--- src/rtl/alu_pkg.sv ---
// Shared definitions for the ALU execute stage: op codes (also used by the
// opcode decoder), FSM state encoding and the flag bundle.
package alu_pkg;

  localparam logic [3:0] ALU_ADD = 4'd0;
  localparam logic [3:0] ALU_SUB = 4'd1;
  localparam logic [3:0] ALU_SFL = 4'd2;
  localparam logic [3:0] ALU_SFR = 4'd3;
  localparam logic [3:0] ALU_INC = 4'd4;
  localparam logic [3:0] ALU_DEC = 4'd5;
  localparam logic [3:0] ALU_BNE = 4'd6;
  localparam logic [3:0] ALU_BEQ = 4'd7;
  localparam logic [3:0] ALU_BLT = 4'd8;

  typedef enum logic [1:0] {
    ST_IDLE,
    ST_SHIFT,
    ST_HOLD
  } state_t;

  typedef struct packed {
    logic carry;
    logic zero;
    logic taken;
    logic illegal;
  } flags_t;

  function automatic logic is_shift(input logic [3:0] op);
    return (op == ALU_SFL) || (op == ALU_SFR);
  endfunction

endpackage

--- src/rtl/alu_exec_core.sv ---
// Combinational result and flag computation for every single-cycle op.
// Shifts are only passed through here (amount-0 case); the top iterates them.
module alu_exec_core
  import alu_pkg::*;
#(
  parameter int WIDTH = 8
) (
  input  logic [3:0]       alu_inst,
  input  logic [WIDTH-1:0] op_a,
  input  logic [WIDTH-1:0] op_b,
  output logic [WIDTH-1:0] result,
  output logic             carry,
  output logic             zero,
  output logic             taken,
  output logic             illegal
);

  localparam logic [WIDTH:0] ONE = (WIDTH+1)'(1);

  logic [WIDTH:0] sum;
  logic [WIDTH:0] diff;
  logic [WIDTH:0] inc;
  logic [WIDTH:0] dec;

  // The extra top bit carries out of ADD/INC and holds the borrow of SUB/DEC.
  assign sum  = {1'b0, op_a} + {1'b0, op_b};
  assign diff = {1'b0, op_a} - {1'b0, op_b};
  assign inc  = {1'b0, op_a} + ONE;
  assign dec  = {1'b0, op_a} - ONE;

  always_comb begin
    // NOTE: every output gets a default before the case so no path can infer a latch.
    result  = '0;
    carry   = 1'b0;
    taken   = 1'b0;
    illegal = 1'b0;
    case (alu_inst)
      ALU_ADD: begin
        result = sum[WIDTH-1:0];
        carry  = sum[WIDTH];
      end
      ALU_SUB: begin
        result = diff[WIDTH-1:0];
        carry  = diff[WIDTH];
      end
      ALU_SFL, ALU_SFR: result = op_a;
      ALU_INC: begin
        result = inc[WIDTH-1:0];
        carry  = inc[WIDTH];
      end
      ALU_DEC: begin
        result = dec[WIDTH-1:0];
        carry  = dec[WIDTH];
      end
      ALU_BNE, ALU_BEQ, ALU_BLT: begin
        result = diff[WIDTH-1:0];
        carry  = diff[WIDTH];
        if (alu_inst == ALU_BNE)      taken = (op_a != op_b);
        else if (alu_inst == ALU_BEQ) taken = (op_a == op_b);
        else                          taken = diff[WIDTH];
      end
      default: illegal = 1'b1;
    endcase
    zero = (result == '0);
  end

endmodule

--- src/rtl/alu_exec.sv ---
// ALU execute stage: valid/ready handshake, one op in flight, single-cycle
// ops via alu_exec_core and bit-serial shifts (one position per cycle).
module alu_exec
  import alu_pkg::*;
#(
  parameter int WIDTH = 8
) (
  input  logic             clk,
  input  logic             rst_n,
  input  logic             in_valid,
  output logic             in_ready,
  input  logic [3:0]       alu_inst,
  input  logic [WIDTH-1:0] op_a,
  input  logic [WIDTH-1:0] op_b,
  input  logic             flush,
  output logic             out_valid,
  input  logic             out_ready,
  output logic [WIDTH-1:0] result,
  output logic             carry,
  output logic             zero,
  output logic             taken,
  output logic             illegal
);

  localparam int SHW = $clog2(WIDTH);
  localparam logic [SHW-1:0] CNT_ONE = SHW'(1);

  state_t           state;
  logic [SHW-1:0]   count;
  logic [WIDTH-1:0] work;
  logic             shift_left;
  flags_t           flags_q;

  logic [WIDTH-1:0] core_result;
  logic             core_carry;
  logic             core_zero;
  logic             core_taken;
  logic             core_illegal;
  logic [WIDTH-1:0] work_next;
  logic [SHW-1:0]   shift_amt;
  logic             accept;

  alu_exec_core #(.WIDTH(WIDTH)) u_core (
    .alu_inst (alu_inst),
    .op_a     (op_a),
    .op_b     (op_b),
    .result   (core_result),
    .carry    (core_carry),
    .zero     (core_zero),
    .taken    (core_taken),
    .illegal  (core_illegal)
  );

  // HOLD frees up in the same cycle the consumer takes the result.
  assign in_ready  = (state == ST_IDLE) || ((state == ST_HOLD) && out_ready);
  assign accept    = in_valid && in_ready;
  assign shift_amt = op_b[SHW-1:0];
  assign work_next = shift_left ? (work << 1) : (work >> 1);

  assign carry   = flags_q.carry;
  assign zero    = flags_q.zero;
  assign taken   = flags_q.taken;
  assign illegal = flags_q.illegal;

  // NOTE: state updates use non-blocking assignments; rst_n is asynchronous and clears everything.
  always_ff @(posedge clk or negedge rst_n) begin
    if (!rst_n) begin
      state      <= ST_IDLE;
      count      <= '0;
      work       <= '0;
      shift_left <= 1'b0;
      out_valid  <= 1'b0;
      result     <= '0;
      flags_q    <= '0;
    end else if (flush) begin
      state     <= ST_IDLE;
      out_valid <= 1'b0;
    end else begin
      case (state)
        ST_SHIFT: begin
          work  <= work_next;
          count <= count - CNT_ONE;
          if (count == CNT_ONE) begin
            state     <= ST_HOLD;
            out_valid <= 1'b1;
            result    <= work_next;
            flags_q   <= '{carry: 1'b0, zero: (work_next == '0), taken: 1'b0, illegal: 1'b0};
          end
        end
        default: begin
          if (accept) begin
            if (is_shift(alu_inst) && (shift_amt != '0)) begin
              state      <= ST_SHIFT;
              work       <= op_a;
              count      <= shift_amt;
              shift_left <= (alu_inst == ALU_SFL);
              out_valid  <= 1'b0;
            end else begin
              state     <= ST_HOLD;
              out_valid <= 1'b1;
              result    <= core_result;
              flags_q   <= '{carry: core_carry, zero: core_zero,
                             taken: core_taken, illegal: core_illegal};
            end
          end else if (out_ready) begin
            state     <= ST_IDLE;
            out_valid <= 1'b0;
          end
        end
      endcase
    end
  end

endmodule

--- config.mk ---
export PLATFORM = asap7
export DESIGN_NAME = alu_exec
export DESIGN_NICKNAME = d
export VERILOG_FILES = /design/src/rtl/alu_pkg.sv /design/src/rtl/alu_exec_core.sv /design/src/rtl/alu_exec.sv
export SDC_FILE = /design/constraint.sdc
export NUM_CORES = 1
export LEC_CHECK = 0
export ABC_AREA = 0
export BUFFER_PORTS_ARGS = -buffer_cell BUFx2_ASAP7_75t_R
export CAP_MARGIN = 25
export CORE_MARGIN = 1
export CORE_UTILIZATION = 55
export CORNER = WC
export CTS_CLUSTER_DIAMETER = 8
export CTS_CLUSTER_SIZE = 12
export DETAILED_ROUTE_END_ITERATION = 6
export GPL_TIMING_DRIVEN = 1
export PLACE_DENSITY = 0.77
export SLEW_MARGIN = 20
export SYNTH_ARGS = -nofsm -noshare
export SYNTH_HDL_FRONTEND = slang
export SYNTH_SLANG_ARGS = --single-unit
--- constraint.sdc ---
# times in ps, capacitances in fF
create_clock -name clk -period 990 [get_ports clk]
set_input_delay 198 -clock clk [delete_from_list [all_inputs] [get_ports clk]]
set_output_delay 198 -clock clk [all_outputs]
set_load 1 [all_outputs]
--- asap7_excerpts/config.mk ---
# From asap7/config.mk (excerpt)
# The design's config.mk overrides what is set with ?=.
export DONT_USE_CELLS          = *x1p*_ASAP7* *xp*_ASAP7*
export DONT_USE_CELLS          += SDF* ICG*
export MIN_ROUTING_LAYER       ?= M2
export MIN_CLK_ROUTING_LAYER   ?= M4
export MAX_ROUTING_LAYER       ?= M7
--- asap7_excerpts/tech.lef ---
# From asap7/lef/asap7_tech_1x_201209.lef (excerpt)
LAYER M1
  TYPE ROUTING ;
  DIRECTION VERTICAL ;
  PITCH 0.036 ;
  WIDTH 0.018 ;
END M1
LAYER M2
  TYPE ROUTING ;
  DIRECTION HORIZONTAL ;
  WIDTH 0.018 ;
  PITCH 0.045 0.036 ;
END M2
LAYER M3
  TYPE ROUTING ;
  DIRECTION VERTICAL ;
  PITCH 0.036 ;
  WIDTH 0.018 ;
END M3
LAYER M4
  TYPE ROUTING ;
  DIRECTION HORIZONTAL ;
  PITCH 0.048 ;
  WIDTH 0.024 ;
END M4
LAYER M5
  TYPE ROUTING ;
  DIRECTION VERTICAL ;
  PITCH 0.048 ;
  WIDTH 0.024 ;
END M5
LAYER M6
  TYPE ROUTING ;
  DIRECTION HORIZONTAL ;
  PITCH 0.064 ;
  WIDTH 0.032 ;
END M6
LAYER M7
  TYPE ROUTING ;
  DIRECTION VERTICAL ;
  PITCH 0.064 ;
  WIDTH 0.032 ;
  TYPE ROUTING ;
  DIRECTION VERTICAL ;
END M7
# From asap7/lef/asap7sc7p5t_28_R_1x_220121a.lef (excerpt)
SITE asap7sc7p5t
  CLASS CORE ;
  SIZE 0.054 BY 0.270 ;
END asap7sc7p5t
--- asap7_excerpts/setRC.tcl ---
# From asap7/setRC.tcl (excerpt)
# kohm/um and fF/um, for estimates until the routed wires are extracted.
set_layer_rc -layer M2 -resistance 4.62311E-02 -capacitance 1.84542E-01
set_layer_rc -layer M3 -resistance 3.63251E-02 -capacitance 1.53955E-01
set_layer_rc -layer M4 -resistance 2.03083E-02 -capacitance 1.89434E-01
set_layer_rc -layer M5 -resistance 1.93005E-02 -capacitance 1.71593E-01
set_layer_rc -layer M6 -resistance 1.18619E-02 -capacitance 1.76146E-01
set_layer_rc -layer M7 -resistance 1.25311E-02 -capacitance 1.47030E-01
set_wire_rc -signal -resistance 3.23151E-02 -capacitance 1.73323E-01
set_wire_rc -clock -resistance 5.13971E-02 -capacitance 1.44549E-01
--- asap7_excerpts/cells.lib ---
/* An excerpt, not the whole library; the values are those that the flow read. Cells: for some kinds
   of gate, the type with the most total area after synthesis of the first run. It also covers part
   of the worst setup path after synthesis of the first run. Some of that path's arcs have their
   delay table, with only the index points near the path's slews and loads. Where several tables fit
   an arc's edges, the slowest sets its delay; tables that set no delay on this path are left out.
   All files have the units and conditions of the first. Other cells, attributes and tables are
   omitted. */
/* asap7/lib/NLDM/asap7sc7p5t_AO_RVT_SS_nldm_211120.lib.gz */
library (asap7sc7p5t_AO_RVT_SS_nldm_211120) {
  delay_model : table_lookup;
  capacitive_load_unit (1,ff);
  leakage_power_unit : "1pW";
  time_unit : "1ps";
  voltage_unit : "1V";
  nom_temperature : 100;
  nom_voltage : 0.63;
  operating_conditions (PVT_0P63V_100C) {
    process : 1;
    temperature : 100;
    voltage : 0.63;
  }
  cell (AO21x1_ASAP7_75t_R) {
    area : 0.08748;
    leakage_power () {
      value : 1595.57;
    }
    pin (Y) {
      direction : output;
      function : "(A1 * A2) + (B)";
    }
    pin (A1) {
      direction : input;
      capacitance : 0.514506;
    }
    pin (A2) {
      direction : input;
      capacitance : 0.528252;
    }
    pin (B) {
      direction : input;
      capacitance : 0.529141;
    }
  }
}
/* asap7/lib/NLDM/asap7sc7p5t_INVBUF_RVT_SS_nldm_220122.lib.gz */
library (asap7sc7p5t_INVBUF_RVT_SS_nldm_211120) {
  lu_table_template (delay_template_7x7_x1) {
    variable_1 : input_net_transition;
    variable_2 : total_output_net_capacitance;
  }
  cell (BUFx3_ASAP7_75t_R) {
    area : 0.08748;
    pin (Y) {
      direction : output;
      function : "A";
      timing () {
        related_pin : "A";
        timing_sense : positive_unate;
        timing_type : combinational;
        cell_fall (delay_template_7x7_x1) {
          index_1 ("5, 10");
          index_2 ("5.76, 11.52");
          values ( \
            "33.8516, 43.8214", \
            "35.4588, 45.4512" \
          );
        }
      }
    }
    pin (A) {
      direction : input;
      capacitance : 0.587707;
    }
  }
  cell (INVx1_ASAP7_75t_R) {
    area : 0.04374;
    leakage_power () {
      value : 707.158;
    }
    pin (Y) {
      direction : output;
      function : "!A";
      timing () {
        related_pin : "A";
        timing_sense : negative_unate;
        timing_type : combinational;
        cell_rise (delay_template_7x7_x1) {
          index_1 ("10, 20, 40, 80");
          index_2 ("1.44, 2.88");
          values ( \
            "16.4251, 25.6911", \
            "20.0288, 29.3156", \
            "26.8262, 36.9058", \
            "36.0015, 49.924" \
          );
        }
      }
    }
    pin (A) {
      direction : input;
      capacitance : 0.578766;
    }
  }
}
/* asap7/lib/NLDM/asap7sc7p5t_SEQ_RVT_SS_nldm_220123.lib */
library (asap7sc7p5t_SEQ_RVT_SS_nldm_220123) {
  cell (DFFASRHQNx1_ASAP7_75t_R) {
    area : 0.37908;
    leakage_power () {
      value : 4004.39;
    }
    pin (QN) {
      direction : output;
      function : "IQN";
    }
    pin (CLK) {
      direction : input;
      capacitance : 0.433982;
    }
    pin (D) {
      direction : input;
      capacitance : 0.527811;
    }
    pin (RESETN) {
      direction : input;
      capacitance : 0.704025;
    }
    pin (SETN) {
      direction : input;
      capacitance : 1.02641;
    }
    ff (IQN,IQNN) {
      clear : "!SETN";
      clocked_on : "CLK";
      next_state : "!D";
      preset : "!RESETN";
    }
  }
}
/* asap7/lib/NLDM/asap7sc7p5t_SIMPLE_RVT_SS_nldm_211120.lib.gz */
library (asap7sc7p5t_SIMPLE_RVT_SS_nldm_211120) {
  lu_table_template (delay_template_7x7_x1) {
    variable_1 : input_net_transition;
    variable_2 : total_output_net_capacitance;
  }
  cell (AND2x2_ASAP7_75t_R) {
    area : 0.08748;
    pin (Y) {
      direction : output;
      function : "(A * B)";
      timing () {
        related_pin : "A";
        timing_sense : positive_unate;
        timing_type : combinational;
        cell_rise (delay_template_7x7_x1) {
          index_1 ("10, 20, 40");
          index_2 ("1.44, 2.88, 5.76");
          values ( \
            "29.7593, 35.4373, 45.4499", \
            "32.3821, 38.0424, 48.0519", \
            "37.2507, 42.8406, 52.8431" \
          );
        }
      }
    }
    pin (A) {
      direction : input;
      capacitance : 0.447496;
    }
    pin (B) {
      direction : input;
      capacitance : 0.490388;
    }
  }
  cell (FAx1_ASAP7_75t_R) {
    area : 0.20412;
    pin (CON) {
      direction : output;
      function : "(!A * !B) + (!A * !CI) + (!B * !CI)";
      timing () {
        related_pin : "CI";
        timing_sense : negative_unate;
        timing_type : combinational;
        when : "(A * !B)";
        cell_fall (delay_template_7x7_x1) {
          index_1 ("10, 20, 40, 80");
          index_2 ("0.72, 1.44, 2.88, 5.76");
          values ( \
            "21.6189, 28.1491, 41.0496, 66.4891", \
            "24.8813, 31.3667, 44.2687, 69.6948", \
            "31.6799, 38.2585, 50.8605, 76.6521", \
            "41.8858, 50.4605, 65.0699, 90.5809" \
          );
        }
      }
    }
    pin (SN) {
      direction : output;
      function : "(A * B * !CI) + (A * !B * CI) + (!A * B * CI) + (!A * !B * !CI)";
    }
    pin (A) {
      direction : input;
      capacitance : 1.68142;
    }
    pin (B) {
      direction : input;
      capacitance : 1.83977;
    }
    pin (CI) {
      direction : input;
      capacitance : 1.3961;
    }
  }
  cell (NAND2x1_ASAP7_75t_R) {
    area : 0.08748;
    leakage_power () {
      value : 1019.9;
    }
    pin (Y) {
      direction : output;
      function : "(!A) + (!B)";
    }
    pin (A) {
      direction : input;
      capacitance : 0.924899;
    }
    pin (B) {
      direction : input;
      capacitance : 0.924444;
    }
  }
  cell (XNOR2x2_ASAP7_75t_R) {
    area : 0.16038;
    leakage_power () {
      value : 3279.96;
    }
    pin (Y) {
      direction : output;
      function : "(A * B) + (!A * !B)";
    }
    pin (A) {
      direction : input;
      capacitance : 0.902191;
    }
    pin (B) {
      direction : input;
      capacitance : 0.858791;
    }
  }
}
# Yosys cells after proc, flatten, opt, wreduce, memory -nomap -nowiden
# Cells that the tools add are included.
word_totals:
  reg_bits: 27
  latch_bits: 0
  ram_bits: 0
  rom_bits: 0
  input_bits: 25
  out_inout_bits: 14
  mem_count: 0
classes:
  n_addsub: 5
  multipliers: 0
  div: 0
  order_cmp: 0
  eq_ne: 16
  shifts: 0
  n_mux: 33
  n_bitwise: 2
  n_reduce_logical: 21
op_table:
  columns: ["cell", "n"]
  rows:
  - ["$mux W8", 8]
  - ["$pmux W8 S5", 1]
  - ["$eq A4 B3 Y1 const B", 4]
  - ["$logic_not A8 Y1", 2]
  - ["$mux W4", 4]
  - ["$mux W2", 6]
  - ["$mux W1", 10]
  - ["$add A8 B1 Y9 const B", 1]
  - ["$add A8 B8 Y9", 1]
  - ["$mux W3", 3]
  - ["$reduce_or A9 Y1", 1]
  - ["$sub A8 B1 Y9 const B", 1]
  - ["$sub A8 B8 Y9", 1]
  - ["$eq A4 B2 Y1 const B", 2]
  - ["$eq A8 B8 Y1", 1]
  - ["$ne A8 B8 Y1", 1]
  - ["$reduce_and A4 Y1", 2]
  - ["$eq A4 B1 Y1 const B", 1]
  - ["$eq A4 B4 Y1 const B", 1]
  - ["$logic_not A4 Y1", 1]
  - ["$pmux W1 S4", 1]
  - ["$reduce_bool A2 Y1", 2]
  - ["$reduce_bool A4 Y1", 1]
  - ["$reduce_or A4 Y1", 1]
  - ["other kinds (16)", 20]

# Depth between registers and ports, before layout
# Gate-level depths: netlist of the first run.
depth:
  depth_word: 7
  mapped_depth: 14
  mapped_depth_nobuf: 12

# Hierarchy
# Synthesis of the first run repeated with hierarchy kept, for this count alone.
hier_totals:
  hier_cells: 368
  hier_area_um2: 44.586
modules_own_cells:
  columns: ["module", "instances", "cells_each", "area_per_inst_um2"]
  rows:
  - ["alu_exec", 1, 174, 23.182]
  - ["alu_exec_core", 1, 194, 21.403]

# Worst setup path after synthesis of the first run
# No wires, ideal clock.
synth_timing:
  path_type: "in2reg"
  startpoint: "in op_a[0]"
  endpoint: "reg flags_q, in the netlist zero"
  setup_ps: 33.0
  t_arrival_ps: 719.1
  t_required_ps: 957.0
  slack_ps: 237.9
  path_stages: 14
  path_buffers: 2
  cell_sequence: "BUFx3 > INVx1 > AND2x2 > FAx1 > INVx1 > FAx1 > MAJx2 > MAJx2 > MAJx2 > OA211x2 > AO221x1 > NOR3x1 > AO32x1 > BUFx3"
synth_via:
  elab_chain_cells: 6
  elab_cells_between_ends: 9
  cone_classes: "add/sub (4); mux (4); reduce/logical (1)"
synth_rtl:
  columns: ["element", "line", "rtl"]
  rows:
  - ["start, declared", "alu_exec.sv:13", "input logic [WIDTH-1:0] op_a,"]
  - ["$add A8 B8 Y9, or another cell as far along", "alu_exec_core.sv:26", "assign sum = {1'b0, op_a} + {1'b0, op_b};"]
  - ["$pmux W8 S5 (*)", "alu_exec_core.sv:37", "case (alu_inst)"]
  - ["$logic_not A8 Y1 (*)", "alu_exec_core.sv:64", "zero = (result == '0);"]
  - ["$mux W4 (*)", "alu_exec.sv:92", "if (is_shift(alu_inst) && (shift_amt != '0)) begin"]
  - ["$mux W4 (*)", "alu_exec.sv:91", "if (accept) begin"]
  - ["$mux W4 (*)", "alu_exec.sv:79", "case (state)"]
  - ["end signal, assigned", "alu_exec.sv:87", "flags_q <= '{carry: 1'b0, zero: (work_next == '0), taken: 1'b0, illegal: 1'b0};"]
  - ["end signal, assigned", "alu_exec.sv:102", "flags_q <= '{carry: core_carry, zero: core_zero,"]
  - ["end, declared", "alu_exec.sv:32", "flags_t flags_q;"]
# Mark *: on every way between the ends. The rest lies on a longest branch, timed or not. The select of a mux whose other input is x is not followed.
# A chain may end at the register's enable or synchronous reset.

# Worst setup path in the final report of the first run
# Ends and elaborated chain as after synthesis.

# The excerpt's cells in the synthesized netlist of the first run
synth_cell_usage:
  columns: ["cell", "n", "total_area_um2"]
  rows:
  - ["DFFASRHQNx1", 26, 9.856]
  - ["AO21x1", 32, 2.799]
  - ["XNOR2x2", 17, 2.726]
  - ["INVx1", 45, 1.968]
  - ["NAND2x1", 20, 1.750]
  - ["AND2x2", 19, 1.662]
  - ["BUFx3", 9, 0.787]
  - ["FAx1", 3, 0.612]
  - ["types not in the excerpt (32)", 181, 20.368]
  - ["all cells", 352, 42.530]

# Slew, load and delay along the worst setup path after synthesis of the first run
# No wires, ideal clock.
synth_path_start:
  path_type: "in2reg"
  port_arrival_ps: 198.0
synth_path_arcs:
  columns: ["cell", "pins", "edges", "in_slew_ps", "load_cap_fF", "arc_delay_ps"]
  rows:
  - ["BUFx3", "A to Y", "fall to fall", 0.0, 6.53, 33.6]
  - ["INVx1", "A to Y", "fall to rise", 28.9, 1.99, 26.7]
  - ["AND2x2", "A to Y", "rise to rise", 35.5, 1.39, 36.0]
  - ["FAx1", "CI to CON", "rise to fall", 18.7, 0.58, 23.2]
  - ["INVx1", "A to Y", "fall to rise", 34.5, 2.27, 30.7]
  - ["FAx1", "CI to CON", "rise to fall", 40.4, 1.73, 40.9]
  - ["MAJx2", "C to Y", "fall to fall", 55.8, 0.88, 52.2]
  - ["MAJx2", "C to Y", "fall to fall", 16.5, 1.73, 45.6]
  - ["MAJx2", "C to Y", "fall to fall", 20.6, 1.35, 45.4]
  - ["OA211x2", "A2 to Y", "fall to fall", 18.7, 0.45, 47.9]
  - ["AO221x1", "C to Y", "fall to fall", 19.4, 1.23, 51.8]
  - ["NOR3x1", "A to Y", "fall to rise", 24.4, 1.34, 22.7]
  - ["AO32x1", "A1 to Y", "rise to rise", 33.1, 0.59, 39.7]
  - ["BUFx3", "A to Y", "rise to rise", 19.8, 0.53, 24.7]
synth_path_end:
  t_arrival_ps: 719.1
  t_required_ps: 957.0
  slack_ps: 237.9

==> flow_summary.toml, run 1 <==
[routing]
ant_nets = 0
drt-initial-drc-count = 119
wl_m3_um = 438
first_pass_iters = 4
vias = 3360
m2Wirelength_um = 327
wire_per_inst_um = 1.93
dr_wl_m4_um = 105
drt_wl_total_um = 881
vias_per_cell = 7.35
drc = 0

[synthesis]
synth_flop_cell = "DFFASRHQNx1"
netlist_area_sq_um = 42.5
synthDistinctLibCells = 40
synth_cells = 352
async_flop_share_pct = 100
ys_ff_latch = 26
synth_warnings = 1
yosysSeqAreaShare_pct = 23.2
syn_area_per_cell_sq_um = 0.121

[worst_setup_path]
timing.critical_path.to = "zero"
critPathKind = "in2reg"
r2r_end = "zero"
critPathTopFamily = "adder cells"
critPathMaxStageDelay_ps = 54
cp.required_ps = 1044
critPathLaunch = "op_a[0]"
crit_buf_inv = 3
cp-end-kind = "flop"
slowest_stage = "MAJx2"
crit_chain = "BUFx2 -> INVx1 -> AND2x2 -> FAx1 -> INVx1 -> FAx1 -> MAJx2 -> MAJx2 -> MAJx2 -> OA211x2 -> AO221x1 -> NOR3x1 -> AO32x1"
cpMostUsedCell = "MAJx2"
cp_max_fo = 13
worstPathArrival_ps = 744
r2r-start = "out_valid"
start_kind = "input pin"
crit_cells = 13
r2r_cells = 7
r2r_slack_ps = 452

[sta]
final_max_slew_viol_count = 0
period_needed_ps = 690
layout_setup_ws_ps = 300
slew_headroom_pct = 34.5
hold_viol_final = 0
fmax_mhz = 1450
worst_pin_slew_ps = 210
period_share_pct = 69.7
fin_setup_tns_ps = 0
rsz0062_at_grt = "no"
fin_worst_skew_ps = 8.79
setup_viol = 0

[cells_and_area]
drive_gt1_share_pct = 34.1
stdcell_area_sq_um = 46.4
area_growth_pct = 9.05
fillCellCount = 426
diodes = 0
layout.area.seq_sq_um = 9.86
final_net_count = 422
multi_input_area_sq_um = 28.3
final_cell_mix = "INVx1, BUFx2, AO21x1, DFFASRHQNx1, TIEHIx1"
final_common_cell = "INVx1"

[floorplan]
ios = 39
rows = 32
start_util_pct = 56.3
die_h_um = 10.8
dieArea_sq_um = 116
core-area_sq_um = 75.6
die_w_um = 10.8

[power]
powerDensity_nw_per_um2 = 2030
cellLeakagePower_nw = 439
ir_drop_uv = 550

[global_routing]
grt_usage_pct = 9.68
grt_max_degree = 27
grt_pass1_wl_mm = 1.43
grt_overflow = 0
grt_pass1_vias = 2996

[clocking]
cts.sinks = 26
cts_max_path_buffers = 2
clk_pin_slew_ps = 75
cts_buffers = 3
insertion_delay_ps = 79
clockRootBuffer = "BUFx2"
htreeDepth = 1
postCtsHoldBufs = 0
cts_tree = "done"
post_cts_resized = 0
postCtsSetupBuffers = 0

[place]
place_congestion = 0.569
port-buffer-count = 38
place_area_sq_um = 46.1
dp_hpwl_um = 713
pre_cts_ws_ps = 211

[run]
drv_cap = 0

[outcome]
outcome = "finished clean"

[min_path]
hp-class = "reg2reg"
-- where the power goes --
group	switching, W	internal, W	leakage, nW
clock	0.00000780	0.00000285	3.89
sequential	0.00000682	0.0000305	59.6
combinational	0.0000220	0.0000236	375
total	0.0000366	0.0000570	439
-- kinds of logic (layout without fill, tap and decap cells) --
group           after synthesis  after routing  share of synthesized area [%]
flops                        26             26                           23.2
buf+inv                      74             90                           10.2
simple gates                106            106                           22.8
compound gates              107            107                           29.9
other cells                   1             26                          0.103
xor+xnor                     23             23                           8.74
fa+ha+maj                    15             15                           5.14
-- flip-flops by register name, indices dropped and copies added, names as in the netlist --
register / count
work: 8
shift_left: 1
taken: 1
illegal: 1
out_valid: 1
count: 3
zero: 1
carry: 1
result: 8
state: 1
-- cell usage after synthesis, drive strengths merged (11+ instances only) --
| master | n | area, sq um |
|---|---|---|
| AND3 | 11 | 0.977 |
| BUF | 27 | 2.25 |
| OR3 | 18 | 1.57 |
| OAI21 | 14 | 1.63 |
| INV | 47 | 2.08 |
| DFFASRHQN | 26 | 9.86 |
| XNOR2 | 19 | 3.08 |
| MAJ | 12 | 1.57 |
| AND2 | 19 | 1.66 |
| AO21 | 32 | 2.80 |
| OA21 | 13 | 1.33 |
| NAND2 | 20 | 1.75 |
| NOR2 | 16 | 1.40 |
| AO221 | 15 | 2.19 |
-- final cells by class --
type,instances,area share [%]
timing repair buffer,39,6.13
clock inverter,1,0.157
sequential,26,21.3
inverter,47,4.50
tap,64,4.02
tie,26,2.45
clock buffer,3,0.472
multi-input combinational,251,61.0
-- per-stage QoR --
step	cells	util [%]	total power [W]	hold slack (ps)
2_1_floorplan	377	-	0.0000760	79.0
3_5_place_dp	453	61.0	0.0000840	84.2
6_report	457	61.4	0.0000940	81.2
4_1_cts	457	61.4	0.0000941	81.6
3_3_place_gp	453	61.0	0.0000833	82.7
5_1_grt	457	61.4	0.0000976	84.9
-- worst min-delay path by stage --
stage / from / end / slack [ps] / cells after the start
floorplan: result[1] / result[1] / 79 / 1
global placement: result[1] / result[1] / 83 / 1
detailed placement: result[1] / result[1] / 84 / 1
CTS: result[1] / result[1] / 82 / 1
global route: carry / carry / 85 / 1
finish: carry / carry / 81 / 1
-- metal layers --
layer	vias to the layer above	share of wire [%]	global-route usage, %
M7	-	0	0
M5	0	1.0	1.07
M2	1856	37	23.5
M4	10	12	2.46
M6	0	0	0
M3	222	50	19.9
M1	1272	-	-
No activity file was read; power rests on OpenSTA's default activity.
==> run 2, diff against run 1 <==
- ABC_AREA: 0 -> 1
- PLACE_DENSITY: 0.77 -> 0.8
- clock period: 990 -> 560 ps (I/O delays scaled with it)
==> flow_summary.toml, run 2 <==
[outcome]
outcome = "finished clean"

[global_routing]
grt_pass1_wl_mm = 1.55
grt_pass1_vias = 3261
grt_max_degree = 27
grt_overflow = 0
grt_usage_pct = 9.40

[routing]
first_pass_iters = 4
vias = 3638
drc = 0
vias_per_cell = 6.66
top_layer = "M5"
m2Wirelength_um = 358
wire_per_inst_um = 1.72
drt_wl_total_um = 940
dr_wl_m4_um = 95
drt-initial-drc-count = 58
ant_nets = 0
wl_m3_um = 469

[worst_setup_path]
start_kind = "flop"
cp-end-kind = "flop"
critPathLaunch = "out_valid"
r2r-start = "out_valid"
cp.required_ps = 610
cp_max_fo = 11
critPathKind = "reg2reg"
worstPathArrival_ps = 540
r2r_cells = 8

[place]
dp_hpwl_um = 816
place_congestion = 0.625
place_area_sq_um = 53.3
port-buffer-count = 38
pre_cts_ws_ps = 9.52

[synthesis]
synth_area_leaders = "DFFASRHQNx1, NOR2x1, NAND2x1"
yosysSeqAreaShare_pct = 20.5
ys_ff_latch = 26
synth_flop_cell = "DFFASRHQNx1"
synthDistinctLibCells = 40
synth_warnings = 1
synth_cells = 413
syn_area_per_cell_sq_um = 0.117
async_flop_share_pct = 100
synth_commonest_cells = "NOR2x1, INVx1, NAND2x1"
synth_top_area_cell = "DFFASRHQNx1"
netlist_area_sq_um = 48.1
yosysMostFrequentCell = "NOR2x1"
synth_top_area_share_pct = 20.5

[sta]
slew_headroom_pct = 44.8
fin_worst_skew_ps = 11.2
period_needed_ps = 490
worst_pin_slew_ps = 177
period_share_pct = 87.5
hold_viol_final = 0
fmax_mhz = 2040
fin_setup_tns_ps = 0
final_max_slew_viol_count = 0
rsz0062_at_grt = "no"
layout_setup_ws_ps = 69.9
setup_viol = 0

[cells_and_area]
final_cell_mix = "NOR2x1, BUFx2, INVx1, NAND2x1, AO21x1"
diodes = 0
largestRegisters = "result (8), work (8), count (3)"
drive_gt1_share_pct = 25.9
final_common_cell = "NOR2x1"
stdcell_area_sq_um = 53.6
fillCellCount = 499
area_growth_pct = 11.4
final_net_count = 507

[clocking]
post_cts_resized = 0
cts_buffers = 3
cts.sinks = 26
clockRootBuffer = "BUFx2"
htreeDepth = 1
cts_tree = "done"
clk_pin_slew_ps = 74
insertion_delay_ps = 79
postCtsSetupBuffers = 0
postCtsHoldBufs = 0
cts_max_path_buffers = 2

[floorplan]
dieArea_sq_um = 129
core-area_sq_um = 85.3
start_util_pct = 56.4
die_h_um = 11.4
die_w_um = 11.4
ios = 39
rows = 34

[power]
cellLeakagePower_nw = 504
powerDensity_nw_per_um2 = 3160
ir_drop_uv = 1130

[min_path]
hp-class = "in2async"

[run]
drv_cap = 0
-- run 2: per-layer routing --
metal	up-vias	global-route usage, %
M3	213	19.3
M1	1433	-
M7	-	0
M2	1979	23.0
M6	0	0
M4	13	1.53
M5	0	1.72
-- run 2: through the flow --
step           total power, W  hold WS [ps]  util (%)  instances
2_1_floorplan        0.000136          79.0         -        438
3_3_place_gp         0.000151          83.2      62.5        542
3_5_place_dp         0.000152          84.7      62.5        542
4_1_cts              0.000170          51.2      62.9        546
5_1_grt              0.000176          49.5      62.9        546
6_report             0.000169          48.1      62.9        546
-- run 2: where the power goes --
group	internal, W	total (W)	switching (W)	leakage [nW]
sequential	0.0000502	0.0000579	0.00000764	58.1
clock	0.00000501	0.0000183	0.0000133	3.89
combinational	0.0000416	0.0000931	0.0000510	442
total	0.0000969	0.000169	0.0000720	504
-- run 2: logic make-up (layout without fill, tap and decap cells) --
kind of cell	after synthesis	after routing	share of synthesized area (%)
AND/OR/NAND/NOR	167	167	35.9
other	1	26	0.0909
buffers and inverters	80	120	10.1
adder cells (fa/ha/maj)	5	5	1.82
flip-flops	26	26	20.5
AO/OA/AOI/OAI	119	119	26.6
XOR/XNOR	15	15	5.00
-- run 2: area by class of cell --
cell class | instances | area [sq um] | share of cell area [%]
flip-flops and latches | 26 | 9.86 | 18.4
clock inverters | 1 | 0.0729 | 0.136
clock buffers | 3 | 0.219 | 0.408
repair buffers | 55 | 4.10 | 7.64
tie cells | 26 | 1.14 | 2.12
well taps | 68 | 1.98 | 3.70
multi-input cells | 306 | 33.4 | 62.3
inverters | 61 | 2.86 | 5.33
-- run 2: final timing paths --
check	endpoint	slack, ps
min reg2reg	carry	82
max	zero	70
min	result[0]	48
min in group clk	illegal	73
max in group asynchronous	carry	462
max reg2reg	zero	70
-- run 2: worst max-delay path, cell delays in order, from the launching register on --
cell         delay, ps
DFFASRHQNx1        120
INVx2               25
NOR2x1              53
INVx1               32
BUFx2               58
AO21x1              50
OR5x1               62
OA21x2              42
AOI21x1             17
==> run 3, diff against run 2 <==
- CORE_ASPECT_RATIO: default -> 0.6
==> flow_summary.toml, run 3 (synthesized netlist as in run 2, its figures left out) <==
[sta]
hold_viol_final = 0
fin_setup_tns_ps = 0
setup_viol = 0
rsz0062_at_grt = "no"
period_share_pct = 84.0
fin_worst_skew_ps = 5.69
fmax_mhz = 2130
slew_headroom_pct = 41.7
worst_pin_slew_ps = 187
period_needed_ps = 470
final_max_slew_viol_count = 0

[cells_and_area]
area_growth_pct = 10.5
diodes = 0
largestRegisters = "result (8), work (8), count (3)"
drive_gt1_share_pct = 25.9
final_net_count = 507
final_cell_mix = "NOR2x1, BUFx2, INVx1, NAND2x1, AO21x1"
final_common_cell = "NOR2x1"
multi_input_area_sq_um = 33.4
layout.area.seq_sq_um = 9.86
fillCellCount = 492
stdcell_area_sq_um = 53.2

[place]
place_congestion = 0.574
place_area_sq_um = 52.8
port-buffer-count = 38
dp_hpwl_um = 868

[clocking]
htreeDepth = 1
postCtsSetupBuffers = 0
cts_max_path_buffers = 2
post_cts_resized = 0
cts.sinks = 26
clk_pin_slew_ps = 44
cts_tree = "done"
cts_buffers = 3
clockRootBuffer = "BUFx4"
insertion_delay_ps = 81
postCtsHoldBufs = 0

[global_routing]
grt_overflow = 0
grt_pass1_wl_mm = 1.61
grt_pass1_vias = 3353
grt_usage_pct = 9.63
grt_max_degree = 27

[worst_setup_path]
crit_buf_inv = 4
r2r_cells = 7
cp-end-kind = "flop"
worstPathArrival_ps = 548
start_kind = "input pin"
critPathTopFamily = "simple AND/OR/NAND/NOR gates"
r2r-start = "out_valid"
crit_chain = "BUFx2 -> INVx1 -> NOR2x1 -> FAx1 -> INVx1 -> FAx1 -> INVx1 -> XOR2x2 -> NAND2x1 -> NAND3x1 -> NOR2x1 -> NAND3x1 -> NOR2x1 -> NAND2x1 -> AOI21x1"
critPathLaunch = "op_b[0]"
slowest_stage = "XOR2x2"
cp.required_ps = 638
r2r_slack_ps = 99
critPathKind = "in2reg"
cp_max_fo = 3
critPathMaxStageDelay_ps = 58
r2r_end = "work[7]"

[routing]
first_pass_iters = 3
vias = 3772
m2Wirelength_um = 411
ant_nets = 0
wl_m3_um = 420
drc = 0
drt-initial-drc-count = 41
dr_wl_m4_um = 157
drt_wl_total_mm = 1.00
vias_per_cell = 7.12
wire_per_inst_um = 1.89

[floorplan]
die_h_um = 9.25
ios = 39
rows = 26
core-area_sq_um = 84.5
dieArea_sq_um = 130
die_w_um = 14.1
start_util_pct = 56.9

[outcome]
outcome = "finished clean"

[power]
ir_drop_uv = 975
powerDensity_nw_per_um2 = 3270
cellLeakagePower_nw = 504

[run]
drv_cap = 0

[min_path]
hp-class = "in2async"
run 3: final cells by class:
cell class | count | area share (%)
repair buffers | 55 | 7.60
well taps | 52 | 2.85
tie cells | 26 | 2.14
clock buffers | 3 | 0.576
flip-flops and latches | 26 | 18.5
multi-input cells | 306 | 62.8
inverters | 61 | 5.37
clock inverters | 1 | 0.137
run 3: worst max-delay path by stage:
stage | endpoint | slack (ps) | cells after the start
floorplan | zero | 33 | 14
global placement | zero | 8 | 15
detailed placement | zero | 0.5 | 15
CTS | zero | 90 | 15
global route | zero | 67 | 15
finish | zero | 90 | 15
run 3: where the power goes:
| part | switching [W] | internal [W] | total (W) |
|---|---|---|---|
| sequential | 0.00000933 | 0.0000503 | 0.0000597 |
| combinational | 0.0000507 | 0.0000413 | 0.0000924 |
| clock | 0.0000137 | 0.00000823 | 0.0000219 |
| total | 0.0000737 | 0.0000998 | 0.000174 |
run 3: metrics by stage:
stage | power (W) | hold slack, ps | utilization, % | instances | setup slack (ps)
2_1_floorplan | 0.000136 | 79.0 | - | 438 | 33.1
3_3_place_gp | 0.000151 | 82.0 | 62.5 | 526 | 7.52
3_5_place_dp | 0.000152 | 83.0 | 62.5 | 526 | 0.466
4_1_cts | 0.000174 | 54.5 | 62.9 | 530 | 90.0
5_1_grt | 0.000181 | 52.1 | 62.9 | 530 | 67.4
6_report | 0.000174 | 49.4 | 62.9 | 530 | 89.6
run 3: routing by layer:
layer | share of wire, % | GRT usage, % | vias to the layer above
M2 | 41 | 26.1 | 2046
M3 | 42 | 16.6 | 275
M1 | - | - | 1434
M4 | 16 | 3.60 | 17
M6 | 0 | 0 | 0
M7 | 0 | 0 | -
M5 | 1.1 | 0.838 | 0
